<file path="config.mk">
export PLATFORM = asap7
export DESIGN_NAME = aural_mode_ctrl
export DESIGN_NICKNAME = d
export VERILOG_FILES = /design/src/rtl/aural_pkg.sv /design/src/rtl/aural_rotator.sv /design/src/rtl/aural_mode_ctrl.sv
export SDC_FILE = /design/constraint.sdc
export NUM_CORES = 1
export LEC_CHECK = 0
export CAP_MARGIN = 10
export CORE_MARGIN = 2
export CORE_UTILIZATION = 40
export CORNER = WC
export DETAILED_ROUTE_END_ITERATION = 6
export DONT_BUFFER_PORTS = 1
export PLACE_DENSITY = 0.55
export SETUP_SLACK_MARGIN = 2.0
export SLEW_MARGIN = 20
export SYNTH_ARGS = -nofsm -noshare
export SYNTH_HDL_FRONTEND = slang
export SYNTH_SLANG_ARGS = --single-unit
</file>
<file path="constraint.sdc">
# times in ps, capacitances in fF
create_clock -name clk -period 1190 [get_ports clk]
set_clock_uncertainty 15 [all_clocks]
set_input_delay 238 -clock clk [delete_from_list [all_inputs] [get_ports clk]]
set_output_delay 238 -clock clk [all_outputs]
set_load 2 [all_outputs]
</file>
<file path="src/rtl/aural_pkg.sv">
// aural_pkg: shared definitions for the aural mode controller.
//   - mode index constants (ALL = 0, SOLOk = k+1, ROTATE = NUM_CH+1)
//   - default_mask(): default per-channel enable mask for a mode index
//   - rot_state_e: ROTATE sub-state (PRIMED, STEPPING)
package aural_pkg;

  // Upper bound on channel count supported by the mask helper.
  localparam int unsigned MAX_CH   = 32;
  localparam int unsigned MODE_ALL = 0;

  typedef enum logic {
    ROT_PRIMED   = 1'b0,
    ROT_STEPPING = 1'b1
  } rot_state_e;

  function automatic int unsigned mode_solo(input int unsigned ch);
    return ch + 1;
  endfunction

  function automatic int unsigned mode_rotate(input int unsigned num_ch);
    return num_ch + 1;
  endfunction

  // SOLO modes enable a single channel; ALL and ROTATE (primed) enable all.
  function automatic logic [MAX_CH-1:0] default_mask(input int unsigned num_ch,
                                                     input int unsigned mode_idx);
    logic [MAX_CH-1:0] mask_all;
    mask_all = {MAX_CH{1'b1}} >> (MAX_CH - num_ch);
    if (mode_idx >= mode_solo(0) && mode_idx <= num_ch)
      return MAX_CH'(1) << (mode_idx - 1);
    return mask_all;
  endfunction

endpackage

</file>
<file path="src/rtl/aural_rotator.sv">
// aural_rotator: dwell counter, rotate sub-state and channel pointer.
// Ports:
//   clk, rst_n   clock, async active-low reset
//   clear        restart from PRIMED with the counter at 0 (accepted press)
//   run          high while the mode is ROTATE; counter held at 0 otherwise
//   tick         dwell advance strobe
//   dir          0 = ascending pointer, 1 = descending (sampled at expiry)
//   ch_en_rot    one-hot of the pointer value taken on this expiry
//   step         combinational expiry pulse (run & tick & count == DWELL-1)
//
// state        | meaning
// -------------+-----------------------------------------------------
// ROT_PRIMED   | ROTATE entered, all channels on, pointer not yet valid
// ROT_STEPPING | pointer valid, gate = one-hot(pointer)
module aural_rotator
  import aural_pkg::*;
#(
  parameter int NUM_CH = 2,
  parameter int CNT_W  = 12,
  parameter int DWELL  = 2083
) (
  input  logic              clk,
  input  logic              rst_n,
  input  logic              clear,
  input  logic              run,
  input  logic              tick,
  input  logic              dir,
  output logic [NUM_CH-1:0] ch_en_rot,
  output logic              step
);

  localparam int PTR_W = $clog2(NUM_CH);
  localparam logic [CNT_W-1:0] CNT_LAST = CNT_W'(DWELL - 1);
  localparam logic [PTR_W-1:0] PTR_LAST = PTR_W'(NUM_CH - 1);

  logic [CNT_W-1:0] r_cnt;
  logic [PTR_W-1:0] r_ptr;
  rot_state_e       r_state;

  logic             w_expire;
  logic [PTR_W-1:0] w_ptr_nxt;

  assign w_expire = run & tick & (r_cnt == CNT_LAST);

  // First expiry picks the starting end from dir; later ones step with wrap.
  always_comb begin
    w_ptr_nxt = r_ptr;
    if (r_state == ROT_PRIMED)
      w_ptr_nxt = dir ? PTR_LAST : '0;
    else if (!dir)
      w_ptr_nxt = (r_ptr == PTR_LAST) ? '0 : r_ptr + 1'b1;
    else
      w_ptr_nxt = (r_ptr == '0) ? PTR_LAST : r_ptr - 1'b1;
  end

  assign ch_en_rot = NUM_CH'(1) << w_ptr_nxt;
  assign step      = w_expire;

  always_ff @(posedge clk or negedge rst_n) begin
    if (!rst_n) begin
      r_cnt   <= '0;
      r_ptr   <= '0;
      r_state <= ROT_PRIMED;
    end else if (clear || !run) begin
      r_cnt   <= '0;
      r_ptr   <= '0;
      r_state <= ROT_PRIMED;
    end else if (tick) begin
      if (w_expire) begin
        r_cnt   <= '0;
        r_ptr   <= w_ptr_nxt;
        r_state <= ROT_STEPPING;
      end else begin
        r_cnt <= r_cnt + 1'b1;
      end
    end
  end

endmodule

</file>
<file path="src/rtl/aural_mode_ctrl.sv">
// aural_mode_ctrl: button-driven channel mode controller.
// Ports:
//   clk, rst_n     clock, async active-low reset
//   button_press   single-cycle debounced press; advances the mode
//   tick           dwell advance strobe used in ROTATE
//   dir            rotate direction (0 ascending, 1 descending)
//   mode           current mode index (0 ALL, k SOLO k-1, NUM_CH+1 ROTATE)
//   ch_en          per-channel enable mask
//   mode_change    one-cycle pulse the cycle after an accepted press
module aural_mode_ctrl
  import aural_pkg::*;
#(
  parameter  int NUM_CH = 2,
  parameter  int CNT_W  = 12,
  parameter  int DWELL  = 2083,
  localparam int MODE_W = $clog2(NUM_CH + 2)
) (
  input  logic              clk,
  input  logic              rst_n,
  input  logic              button_press,
  input  logic              tick,
  input  logic              dir,
  output logic [MODE_W-1:0] mode,
  output logic [NUM_CH-1:0] ch_en,
  output logic              mode_change
);

  localparam logic [MODE_W-1:0] MODE_ROT = MODE_W'(mode_rotate(NUM_CH));
  localparam logic [MODE_W-1:0] MODE_0   = MODE_W'(MODE_ALL);

  logic [MODE_W-1:0] r_mode;
  logic [NUM_CH-1:0] r_ch_en;
  logic              r_mode_change;

  logic              w_in_rot;
  logic [MODE_W-1:0] w_mode_nxt;
  logic [MAX_CH-1:0] w_mask_full;
  logic [NUM_CH-1:0] w_ch_en_rot;
  logic              w_step;

  assign w_in_rot   = (r_mode == MODE_ROT);
  assign w_mode_nxt = w_in_rot ? MODE_0 : r_mode + 1'b1;

  always_comb begin
    w_mask_full = default_mask(NUM_CH, 32'(w_mode_nxt));
  end

  // A press always clears the rotator, so it wins over a coincident expiry.
  aural_rotator #(
    .NUM_CH (NUM_CH),
    .CNT_W  (CNT_W),
    .DWELL  (DWELL)
  ) u_rotator (
    .clk       (clk),
    .rst_n     (rst_n),
    .clear     (button_press),
    .run       (w_in_rot),
    .tick      (tick),
    .dir       (dir),
    .ch_en_rot (w_ch_en_rot),
    .step      (w_step)
  );

  always_ff @(posedge clk or negedge rst_n) begin
    if (!rst_n) begin
      r_mode        <= MODE_0;
      r_ch_en       <= '1;
      r_mode_change <= 1'b0;
    end else begin
      r_mode_change <= button_press;
      if (button_press) begin
        r_mode  <= w_mode_nxt;
        r_ch_en <= w_mask_full[NUM_CH-1:0];
      end else if (w_step) begin
        r_ch_en <= w_ch_en_rot;
      end
    end
  end

  assign mode        = r_mode;
  assign ch_en       = r_ch_en;
  assign mode_change = r_mode_change;

endmodule

</file>
; Yosys cells after proc, flatten, opt, wreduce, memory -nomap -nowiden
; Index checks and enable logic that the tools add are counted.
[classes]
n_shift = 2
reduce_logical = 7
n_addsub = 5
mux = 20
n_eq_ne = 2
order_cmp = 2
bitwise = 2
[ops]
columns = op, n
row1 = 12-bit 2-to-1 mux, 3
row2 = 1-bit by 32-bit << shifter with 2-bit output (first input constant), 1
row3 = 12-bit by 1-bit adder with 12-bit output (second input constant), 1
row4 = 12-bit equality test (second input constant), 1
row5 = 1-bit 2-to-1 mux, 12
row6 = 2-bit 2-to-1 mux, 5
row7 = 2-bit nonzero test, 3
row8 = 2-bit by 1-bit subtractor with 3-bit output (second input constant), 1
row9 = 2-bit by 1-bit adder with 2-bit output (second input constant), 1
row10 = 1-bit AND, 2
row11 = 2-bit equality test (second input constant), 1
row12 = 2-bit by 1-bit greater-or-equal comparator with 1-bit output (second input constant), 1
row13 = 2-bit less-or-equal comparator (second input constant), 1
row14 = 2-bit AND reduction, 1
row15 = 1-bit by 1-bit << shifter with 2-bit output (first input constant), 1
row16 = 1-bit adder (second input constant), 1
row17 = 1-bit logical AND, 1
row18 = 1-bit logical NOT, 1
row19 = 1-bit logical OR, 1
row20 = 1-bit subtractor (second input constant), 1
[word_totals]
wordCells = 46
register_bits = 19

; Depth between registers and ports, before layout
; Gate-level depths: netlist (run 1).
[logic_depth]
depth_word = 7
mapped_depth = 6
mapped_depth_nobuf = 4

; By module
; From an unflattened synthesis (run 1), not the netlist that was laid out.
[hier_totals]
cells_unflattened = 102
hier_area_um2 = 15.192
[modules_own_cells]
columns = mod, area_per_inst_um2, cells_each, seq_area_each_um2, instances
row1 = aural_rotator, 11.343, 77, 5.307, 1
row2 = aural_mode_ctrl, 3.849, 25, 1.895, 1

; Worst setup path after synthesis (run 1)
; Ideal clock, no wire load.
[synth_path]
kind = in2reg
from = in tick
to = reg u_rotator.r_cnt[11]
slack_ps = 719.9
setup_time_ps = 35.1
arrival_ps = 420.0
path_stages = 4
t_required_ps = 1139.9
path_cell_list = INVx1 -> OR5x1 -> XOR2x2 -> AND3x2
[synth_via]
elab_chain_cells = 5
[synth_rtl]
columns = element, line
row1 = "start, declared", aural_mode_ctrl.sv:21  ; input logic tick,
row2 = 1-bit AND (2 in a row), aural_rotator.sv:43  ; assign w_expire = run & tick & (r_cnt == CNT_LAST);
row3 = 12-bit 2-to-1 mux, aural_rotator.sv:69  ; if (w_expire) begin
row4 = 12-bit 2-to-1 mux, aural_rotator.sv:68  ; end else if (tick) begin
row5 = 12-bit 2-to-1 mux, aural_rotator.sv:64  ; end else if (clear || !run) begin
row6 = "end signal, assigned", aural_rotator.sv:74  ; r_cnt <= r_cnt + 1'b1;
row7 = "end, declared", aural_rotator.sv:36  ; logic [CNT_W-1:0] r_cnt;
; Parallel ways exist; a longest one is shown, timed or not. The select of a mux whose other input is x is not followed.
; A chain may end at the register's enable or synchronous reset.

; Final worst setup path (run 1)
[layout_path]
from = reg r_mode[0], in the netlist mode[0]
to = out mode[0]
[layout_lines]
columns = element, line
row1 = "start, declared", aural_mode_ctrl.sv:31  ; logic [MODE_W-1:0] r_mode;
row2 = "start signal, assigned", aural_mode_ctrl.sv:72  ; r_mode <= w_mode_nxt;
row3 = "end, declared", aural_mode_ctrl.sv:23  ; output logic [MODE_W-1:0] mode,
; No word-level cell between the ends.

==> results.py, run 1 <==
metrics = {
    "outcome": {
        "status": "finished, final reports clean",
    },
    "synthesis": {
        "synth_comb_area_leader": "simple AND/OR/NAND/NOR gates",
        "synth_compound_area_share_pct": 13.2,
        "synth-adder-area-share_pct": 0,
        "synth_seq_area_share_pct": 47.8,
        "synth-seq-cells": 19,
        "synth_cell_types": 26,
        "synth_largest_area_cell": "DFFASRHQNx1",
        "yosys-top-cells-area": "DFFASRHQNx1 48%, AND3x1 4.6%, INVx1 3.5%",
        "synth_area_sq_um": 15.1,
        "synthCells": 101,
        "synthSimpleGateAreaFrac_pct": 26.3,
        "yosysWarnings": 1,
        "synthXorXnorAreaFrac_pct": 6.39,
        "post_synth.cell_area_avg_sq_um": 0.149,
        "synth_top_cell_area_share_pct": 47.8,
    },
    "setup_path": {
        "end_kind": "primary output",
        "ff2ff_setup_slack_ps": 742,
        "rr_worst_depth": 4,
        "critical_path.cell_chain": "INVx1",
        "cpPeakStageDelay_ps": 126,
        "worstPathArrival_ps": 244,
        "cpMaxStageDelayCell": "DFFASRHQNx1",
        "critPathKind": "register to primary output",
        "crit_required_ps": 937,
        "crit_buf_inv": 1,
        "r2r-start": "u_rotator.r_cnt[5]",
        "r2r-end": "u_rotator.r_cnt[11]",
        "start_kind": "register",
        "crit_fanout": 5,
        "critPathTopFamily": "flip-flops",
    },
    "global_route": {
        "grt_pass1_wl_um": 403,
        "grt_max_degree": 20,
        "grt_pass1_vias": 881,
        "grt_remaining_overflow": 0,
        "grt_usage_pct": 3.08,
    },
    "pwr": {
        "comb_power_share_pct": 29.6,
        "swShare_pct": 36.7,
        "powerDensity_nw_per_um2": 1750,
        "clkPwrFrac_pct": 23.8,
        "ir_drop_uv": 618,
        "p_total_w": 0.0000298,
        "leakage_nw": 142,
        "seq_power_share_pct": 46.6,
        "p_int_w": 0.0000187,
        "p_switching_w": 0.0000109,
    },
    "clock_tree": {
        "htreeDepth": 1,
        "cts_resized": 0,
        "cts_setup_buffers": 0,
        "cts.sinks": 19,
        "clkTransAtPathRegs_ps": 48,
        "ctsHoldBuffers": 0,
        "clock_path_buffers": 2,
        "cts-root-buf": "BUFx2",
        "cts_buffers": 3,
        "cts_tree": "built",
        "clock_latency_ps": 67,
    },
    "drt": {
        "wl_m2_um": 106,
        "drt_iter0_markers": 16,
        "route.m4.wl_um": 13,
        "routed_via_density": 5.98,
        "dr_wl_m3_um": 113,
        "num_vias": 968,
        "ant_nets": 0,
        "drt_pre_antenna_iters": 2,
        "drt_wl_total_um": 247,
        "drc": 0,
        "wire_per_inst_um": 1.52,
    },
    "timing": {
        "max_freq_mhz": 2010,
        "finalSetupViolations": 0,
        "tightest_slew_ps": 107,
        "hold_viol": 0,
        "setup-tns-final_ps": 0,
        "fin_crit_sh_pct": 41.7,
        "final_max_slew_viol_count": 0,
        "period_needed_ps": 497,
        "rsz0062_at_grt": "false",
        "relSlewSlack_pct": 66.6,
    },
    "final_layout": {
        "nFillCells": 198,
        "fin_nets": 124,
        "final_cell_mix": "19 x DFFASRHQNx1, 19 x TIEHIx1, 12 x INVx1",
        "final_cells": 162,
        "drive_above_1_share_pct": 18.6,
        "area_growth_pct": 13.2,
        "antennaDiodeCount": 0,
    },
    "die": {
        "die_height_um": 10.1,
        "core-area_sq_um": 35.9,
        "io_pins": 10,
        "initial_utilization_pct": 41.9,
        "die-area_sq_um": 103,
        "die_w_um": 10.1,
        "rows": 22,
    },
    "min_path": {
        "whs_endpoint": "u_rotator.r_state",
        "worstHoldPathType": "register to register",
        "holdPathStages": 1,
        "min_from": "u_rotator.r_state",
    },
    "place": {
        "finalWeightedCongestion": 0.474,
        "dpl.cell_count": 158,
        "dp_hpwl_um": 184,
        "io_buffers": 0,
    },
    "run": {
        "maxCapViolCount": 0,
    },
}
-- registers in the layout (all words and copies together), names as in the netlist --
name / cells
mode_change: 1
mode: 2
u_rotator.r_state: 1
u_rotator.r_cnt: 12
u_rotator.r_ptr: 1
ch_en: 2
-- power by group through the flow --
| stage | registers (W) | logic, W | clock network [W] |
|---|---|---|---|
| 5_1_grt | 0.0000140 | 0.00000948 | 0.00000786 |
| 2_1_floorplan | 0.0000140 | 0.00000836 | 0 |
| 3_5_place_dp | 0.0000142 | 0.00000897 | 0 |
| 4_1_cts | 0.0000139 | 0.00000901 | 0.00000730 |
| 3_3_place_gp | 0.0000142 | 0.00000894 | 0 |
| 6_report | 0.0000139 | 0.00000881 | 0.00000709 |
-- cells in the mapped netlist --
master and n:
AOI21x1 4, OAI21x1 2, XOR2x2 3, AND3x2 1
OA211x2 1, AND4x1 4, OA31x2 1, OA21x2 1
NAND2x1 6, AO31x2 1, AND3x1 8, AO21x1 5
AOI211x1 1, TIEHIx1 1, OR2x2 2, XNOR2x2 3
DFFASRHQNx1 19, BUFx3 1, NOR2x1 3, NAND3x1 1
BUFx2 4, INVx1 12, OR4x1 4, OR5x1 3
AND2x2 5, OR3x1 5
-- layout make-up --
cell class	count	area (sq um)	share of cell area [%]
Clock buffer	4	0.292	1.71
Inverter	12	0.525	3.08
Multi-Input combinational cell	64	6.91	40.5
Sequential cell	19	7.20	42.3
Tap cell	44	1.28	7.53
Tie cell	19	0.831	4.88
-- routing by layer --
metal / vias to the layer above / part of all wire [%] / track usage (%)
M1: 359 / - / -
M2: 561 / 43 / 6.76
M3: 37 / 46 / 5.83
M4: 11 / 5.3 / 1.21
M5: 0 / 5.3 / 1.24
M6: 0 / 0 / 0
M7: - / 0 / 0
-- worst max path at each step --
stage,cells past startpoint,startpoint,slack [ps],end
global placement,3,tick,711,ch_en[0]
floorplan,4,tick,720,u_rotator.r_cnt[11]
CTS,1,mode[0],689,mode[0]
finish,1,mode[0],693,mode[0]
detailed placement,4,tick,711,u_rotator.r_cnt[11]
global route,1,mode[0],680,mode[0]
-- metrics by stage --
step / utilization (%) / hold slack, ps / cell area [sq um] / worst slack, ps
4_1_cts: 47.4 / 76.7 / 17.0 / 689
2_1_floorplan: - / 73.3 / 15.8 / 720
6_report: 47.4 / 76.8 / 17.0 / 693
5_1_grt: 47.4 / 80.1 / 17.0 / 680
3_5_place_dp: 46.6 / 77.7 / 16.8 / 711
3_3_place_gp: 46.6 / 77.9 / 16.8 / 711
-- logic make-up (layout without fill, tap and decap cells) --
group / after synthesis / in the layout
other cells: 1 / 19
buf+inv: 17 / 16
compound gates: 16 / 16
xor+xnor: 6 / 6
simple gates: 42 / 42
flops: 19 / 19
Note: power is estimated with default switching activity, not from simulation.
==> run 2: changes to the inputs <==
--- a/config.mk
+++ b/config.mk
@@ -5,13 +5,14 @@
 export SDC_FILE = /design/constraint.sdc
 export NUM_CORES = 1
 export LEC_CHECK = 0
+export ABC_AREA = 1
 export CAP_MARGIN = 10
 export CORE_MARGIN = 2
 export CORE_UTILIZATION = 40
 export CORNER = WC
 export DETAILED_ROUTE_END_ITERATION = 6
 export DONT_BUFFER_PORTS = 1
-export PLACE_DENSITY = 0.55
+export PLACE_DENSITY = 0.57
 export SETUP_SLACK_MARGIN = 2.0
 export SLEW_MARGIN = 20
 export SYNTH_ARGS = -nofsm -noshare
==> constraint.sdc (replaced) <==
# times in ps, capacitances in fF
create_clock -name clk -period 430 [get_ports clk]
set_clock_uncertainty 15 [all_clocks]
set_input_delay 86 -clock clk [delete_from_list [all_inputs] [get_ports clk]]
set_output_delay 86 -clock clk [all_outputs]
set_load 2 [all_outputs]
==> results.py, run 2 <==
metrics = {
    "die": {
        "io_pins": 10,
        "core-area_sq_um": 43.7,
        "rows": 24,
        "die_height_um": 10.8,
        "die_w_um": 10.8,
        "initial_utilization_pct": 42.6,
        "die-area_sq_um": 117,
    },
    "pwr": {
        "p_int_w": 0.0000609,
        "p_switching_w": 0.0000411,
        "ir_drop_uv": 940,
        "seq_power_share_pct": 39.8,
        "comb_power_share_pct": 34.2,
        "clkPwrFrac_pct": 26.0,
        "leakage_nw": 198,
        "swShare_pct": 40.2,
        "powerDensity_nw_per_um2": 4760,
    },
    "final_layout": {
        "final_area_sq_um": 21.5,
        "regMostFlops": "u_rotator.r_cnt",
        "final_cell_mix": "19 x DFFASRHQNx1, 19 x TIEHIx1, 17 x NAND2x1",
        "post-route-util_pct": 49.1,
        "drive_above_1_share_pct": 24.2,
        "final_cells": 209,
        "area_growth_pct": 15.2,
        "fin_nets": 167,
        "nFillCells": 237,
        "antennaDiodeCount": 0,
        "largest_reg_flops": 12,
    },
    "timing": {
        "setup-tns-final_ps": 0,
        "max_freq_mhz": 2640,
        "tightest_slew_ps": 137,
        "relSlewSlack_pct": 57.0,
        "fin_crit_sh_pct": 88.1,
        "rsz0062_at_grt": "false",
        "period_needed_ps": 379,
        "finalSetupViolations": 0,
        "holdWs_ps": 5.87,
        "hold_viol": 0,
        "final_max_slew_viol_count": 0,
    },
    "run": {
        "maxCapViolCount": 0,
    },
    "drt": {
        "wire_per_inst_um": 1.56,
        "drt_wl_total_um": 326,
        "drt_pre_antenna_iters": 2,
        "ant_nets": 0,
        "drt_iter0_markers": 17,
        "num_vias": 1152,
        "drc": 0,
        "routed_via_density": 5.51,
    },
    "place": {
        "io_buffers": 0,
        "finalWeightedCongestion": 0.527,
        "dpl.cell_count": 199,
        "dp_hpwl_um": 250,
        "dpl-instance-area_sq_um": 20.6,
    },
    "clock_tree": {
        "cts.sinks": 19,
        "clock_path_buffers": 2,
        "clkTransAtPathRegs_ps": 55,
        "cts-root-buf": "BUFx2",
        "htreeDepth": 1,
        "clock_latency_ps": 70,
        "cts_buffers": 3,
        "cts_resized": 0,
        "cts_tree": "built",
    },
    "synthesis": {
        "synth_comb_area_leader": "simple AND/OR/NAND/NOR gates",
        "synthCells": 134,
        "synth_top_cell_area_share_pct": 38.6,
        "yosysWarnings": 1,
        "synth.most_common_cell": "DFFASRHQNx1",
        "synth-seq-cells": 19,
        "async_reset_ff_share_pct": 100,
        "synth-adder-area-share_pct": 0,
        "synthXorXnorAreaFrac_pct": 1.72,
        "synth_common_cells": "19 x DFFASRHQNx1, 17 x NAND2x1, 16 x INVx1, 11 x NOR2x1, 10 x OAI21x1",
        "synth_largest_area_cell": "DFFASRHQNx1",
        "post_synth.cell_area_avg_sq_um": 0.139,
        "synth_seq_area_share_pct": 38.6,
        "synthSimpleGateAreaFrac_pct": 36.6,
        "yosys-top-cells-area": "DFFASRHQNx1 39%, NAND2x1 8.0%, OAI21x1 6.3%",
        "synth_compound_area_share_pct": 15.9,
        "synth_cell_types": 26,
        "synth_area_sq_um": 18.6,
        "synthFlopType": "DFFASRHQNx1",
    },
    "setup_path": {
        "r2r-end": "u_rotator.r_cnt[5]",
        "start_kind": "register",
        "cpPeakStageDelay_ps": 129,
        "worstPathArrival_ps": 408,
        "critical_path.cell_chain": "NOR2x2, AND2x6, NAND2x1, AND3x1, OA21x2",
        "end_kind": "register",
        "cpMaxStageDelayCell": "DFFASRHQNx1",
        "ff2ff_setup_slack_ps": 51,
        "crit_required_ps": 459,
        "cp-startpoint": "mode[1]",
        "r2r-start": "mode[1]",
        "critPathKind": "register to register",
        "crit_fanout": 10,
        "rr_worst_depth": 5,
    },
    "min_path": {
        "worstHoldPathType": "input pin to register",
        "whs_endpoint": "u_rotator.r_cnt[2]",
        "min_from": "tick",
        "holdPathStages": 2,
    },
    "global_route": {
        "grt_pass1_wl_um": 538,
        "grt_usage_pct": 3.72,
        "grt_remaining_overflow": 0,
        "grt_pass1_vias": 1119,
        "grt_max_degree": 20,
    },
    "outcome": {
        "status": "finished, final reports clean",
    },
}
==> run 2: logic make-up (layout without fill, tap and decap cells) <==
kind of cell           after synthesis  after routing
AO/OA/AOI/OAI                       27             27
flip-flops                          19             19
buffers and inverters               21             30
other                                1             19
AND/OR/NAND/NOR                     64             64
XOR/XNOR                             2              2
==> run 2: power groups by stage <==
stage / Sequential, W / Clock, W / Combinational (W)
final: 0.0000407 / 0.0000266 / 0.0000349
after global routing: 0.0000413 / 0.0000286 / 0.0000373
after CTS: 0.0000408 / 0.0000274 / 0.0000352
after detailed placement: 0.0000418 / 0 / 0.0000336
after global placement: 0.0000416 / 0 / 0.0000333
after floorplan: 0.0000406 / 0 / 0.0000325
==> run 2: critical path, delay by kind of cell, from the launching register on <==
family,cells,cell delay [ps]
AOI/OAI and AO/OA,1,31
DFF,1,129
and+or+nand+nor,4,176
==> run 2: what timing repair did <==
item                                   4_1_cts  5_1_grt
setup buffers                                0        0
hold buffers                                 4        2
endpoints found under the hold margin       24        3
==> run 2: metal layers <==
metal | routed length, um | GRT usage (%)
M3 | 159 | 7.16
M2 | 137 | 8.55
M6 | 0 | 0
M5 | 7 | 1.23
M7 | 0 | 0
M4 | 21 | 1.13
==> run 2: layout make-up <==
cell class / count / area (sq um) / area share, %
sequential: 19 / 7.20 / 33.5
tap: 48 / 1.40 / 6.52
clock buffer: 4 / 0.423 / 1.97
tie: 19 / 0.831 / 3.87
timing repair buffer: 7 / 0.510 / 2.38
multi-input combinational: 93 / 10.1 / 47.1
inverter: 19 / 0.991 / 4.62
==> run 2: worst max-delay path by stage <==
stage | cells after the start | slack, ps | end
after floorplan | 5 | 74 | u_rotator.r_cnt[5]
after global placement | 6 | 53 | u_rotator.r_cnt[0]
after detailed placement | 6 | 50 | u_rotator.r_cnt[0]
after CTS | 6 | 48 | u_rotator.r_cnt[0]
after global routing | 7 | 31 | u_rotator.r_cnt[0]
final | 5 | 51 | u_rotator.r_cnt[5]
==> run 2: per-stage QoR <==
step,worst slack [ps],power [W]
after floorplan,73.8,0.0000731
after global placement,53.4,0.0000750
after detailed placement,50.5,0.0000753
after CTS,48.3,0.000103
after global routing,30.6,0.000107
final,51.0,0.000102
==> run 3: changes to the inputs <==
--- a/config.mk
+++ b/config.mk
@@ -8,13 +8,16 @@
 export ABC_AREA = 1
 export CAP_MARGIN = 10
 export CORE_MARGIN = 2
-export CORE_UTILIZATION = 40
+export CORE_UTILIZATION = 30
 export CORNER = WC
 export DETAILED_ROUTE_END_ITERATION = 6
 export DONT_BUFFER_PORTS = 1
-export PLACE_DENSITY = 0.57
+export PLACE_DENSITY = 0.46
+export RECOVER_POWER = 100
 export SETUP_SLACK_MARGIN = 2.0
 export SLEW_MARGIN = 20
 export SYNTH_ARGS = -nofsm -noshare
 export SYNTH_HDL_FRONTEND = slang
+export SYNTH_HIERARCHICAL = 1
+export SYNTH_MINIMUM_KEEP_SIZE = 0
 export SYNTH_SLANG_ARGS = --single-unit
==> results.py, run 3 <==
metrics = {
    "timing": {
        "relSlewSlack_pct": 57.6,
        "hold_viol": 0,
        "tightest_slew_ps": 136,
        "final_max_slew_viol_count": 0,
        "rsz0062_at_grt": "false",
        "max_freq_mhz": 2520,
        "fin_crit_sh_pct": 92.4,
        "setup-tns-final_ps": 0,
        "period_needed_ps": 397,
        "finalSetupViolations": 0,
        "holdWs_ps": 5.84,
    },
    "die": {
        "io_pins": 10,
        "die_height_um": 12.4,
        "initial_utilization_pct": 31.5,
        "core-area_sq_um": 67.8,
        "rows": 30,
        "die_w_um": 12.4,
        "die-area_sq_um": 155,
    },
    "setup_path": {
        "worstPathArrival_ps": 427,
        "crit_required_ps": 460,
        "crit_fanout": 4,
        "start_kind": "register",
        "critPathKind": "register to register",
        "end_kind": "register",
    },
    "drt": {
        "wire_per_inst_um": 1.45,
        "routed_via_density": 5.13,
        "drt_wl_total_um": 346,
        "wl_m2_um": 160,
        "drc": 0,
        "drt_pre_antenna_iters": 3,
        "drt_iter0_markers": 5,
        "route.m4.wl_um": 14,
        "dr_wl_m3_um": 164,
        "ant_nets": 0,
        "num_vias": 1225,
    },
    "clock_tree": {
        "cts_tree": "built",
        "clkTransAtPathRegs_ps": 60,
        "clock_latency_ps": 71,
        "cts-root-buf": "BUFx2",
        "cts_buffers": 3,
        "clock_path_buffers": 2,
        "cts.sinks": 19,
        "cts_setup_buffers": 0,
        "htreeDepth": 1,
        "cts_resized": 0,
    },
    "final_layout": {
        "antennaDiodeCount": 0,
        "drive_above_1_share_pct": 32.4,
        "fin_nets": 185,
        "largest_reg_flops": 12,
        "final_common_cell": "NAND2x1",
        "final_cell_mix": "20 x NAND2x1, 19 x DFFASRHQNx1, 19 x TIEHIx1, 19 x BUFx2, 17 x NOR2x1",
        "regMostFlops": "u_rotator/r_cnt",
        "area_growth_pct": 12.0,
    },
    "global_route": {
        "grt_usage_pct": 2.86,
        "grt_max_degree": 20,
        "grt_pass1_wl_um": 564,
        "grt_pass1_vias": 1141,
        "grt_remaining_overflow": 0,
    },
    "synthesis": {
        "post_synth.cell_area_avg_sq_um": 0.143,
        "async_reset_ff_share_pct": 100,
        "synth-seq-cells": 19,
        "synth_common_cells": "19 x DFFASRHQNx1, 19 x NAND2x1, 14 x NOR2x1, 10 x INVx1, 10 x NOR2x2",
        "yosys-top-cells-area": "DFFASRHQNx1 34%, NAND2x1 7.8%, NOR2x2 6.8%",
        "synth_largest_area_cell": "DFFASRHQNx1",
        "synthFlopType": "DFFASRHQNx1",
        "synthXorXnorAreaFrac_pct": 1.50,
        "yosysWarnings": 33,
        "synthCells": 149,
        "synth_comb_area_leader": "simple AND/OR/NAND/NOR gates",
        "synth-adder-area-share_pct": 0,
        "synth_seq_area_share_pct": 33.7,
        "synth_top_cell_area_share_pct": 33.7,
        "synth_compound_area_share_pct": 12.6,
        "synth_cell_types": 27,
        "synth_area_sq_um": 21.3,
        "synthSimpleGateAreaFrac_pct": 41.5,
    },
    "min_path": {
        "worstHoldPathType": "input pin to asynchronous set/reset pin",
    },
    "outcome": {
        "status": "finished, final reports clean",
    },
    "place": {
        "finalWeightedCongestion": 0.522,
        "io_buffers": 0,
        "dp_hpwl_um": 275,
    },
    "pwr": {
        "ir_drop_uv": 1050,
        "powerDensity_nw_per_um2": 4230,
        "leakage_nw": 224,
    },
    "run": {
        "maxCapViolCount": 0,
    },
}
-- run 3: changes by cell type after synthesis, sizes merged, moves of 4 or more --
cell	previous run	this run
AND3	7	3
BUF	2	7
NAND2	20	26
NOR2	16	24
NOR3	1	6
-- run 3: logic make-up after synthesis --
group                  count (synthesis)
AND/OR/NAND/NOR                       75
buffers and inverters                 27
AO/OA/AOI/OAI                         24
flip-flops                            19
XOR/XNOR                               2
other                                  2
-- run 3: timing repair --
item	in CTS	in global routing
hold buffers	3	2
hold endpoints to repair	23	3
setup endpoints to repair	0	0
-- run 3: final timing paths --
path | startpoint | end | slack [ps] | depth (start not counted)
max reg2reg | u_rotator/r_cnt[3] | u_rotator/r_cnt[4] | 33 | 5
max | u_rotator/r_cnt[3] | u_rotator/r_cnt[4] | 33 | 5
min in group clk | tick | u_rotator/r_cnt[7] | 7 | 2
min | rst_n | u_rotator/r_cnt[11] | 6 | 1
max in group asynchronous | rst_n | ch_en[1] | 319 | 1
min reg2reg | u_rotator/r_ptr | u_rotator/r_ptr | 91 | 3
-- run 3: layer usage --
| metal | track usage, % | part of all wire (%) | up-vias |
|---|---|---|---|
| M1 | - | - | 495 |
| M2 | 6.73 | 46 | 692 |
| M3 | 5.45 | 47 | 27 |
| M4 | 1.05 | 4.0 | 11 |
| M5 | 0.697 | 2.0 | 0 |
| M6 | 0 | 0 | 0 |
| M7 | 0 | 0 | - |
-- run 3: layout make-up --
| cell class | count | area, sq um |
|---|---|---|
| Fill cell | 340 | 43.9 |
| Timing Repair Buffer | 16 | 1.17 |
| Tie cell | 19 | 0.831 |
| Inverter | 20 | 1.02 |
| Sequential cell | 19 | 7.20 |
| Clock buffer | 3 | 0.219 |
| Multi-Input combinational cell | 101 | 11.6 |
| Clock inverter | 1 | 0.0875 |
| Tap cell | 60 | 1.75 |
-- run 3: worst max-delay path, stage by stage (launching register included) --
cell,delay (ps)
DFFASRHQNx1,134
NOR2x1,53
NAND2x1,59
NOR2x1,45
AO21x1,44
AOI21x1,20
-- run 3: per-stage QoR --
| stage | cell area [sq um] | util [%] | instances | setup WS [ps] | power (W) |
|---|---|---|---|---|---|
| floorplan | 22.1 | - | 166 | 23.1 | 0.0000765 |
| global placement | 23.5 | 34.7 | 230 | 48.6 | 0.0000806 |
| detailed placement | 23.5 | 34.7 | 230 | 43.4 | 0.0000807 |
| CTS | 24.1 | 35.5 | 237 | 37.9 | 0.000103 |
| global route | 23.9 | 35.3 | 239 | 17.1 | 0.000106 |
| finish | 23.9 | 35.3 | 239 | 32.6 | 0.000101 |
-- run 3: report_power, final --
group / switching [W] / internal (W)
logic: 0.0000273 / 0.0000163
registers: 0.00000280 / 0.0000332
clock network: 0.0000146 / 0.00000666
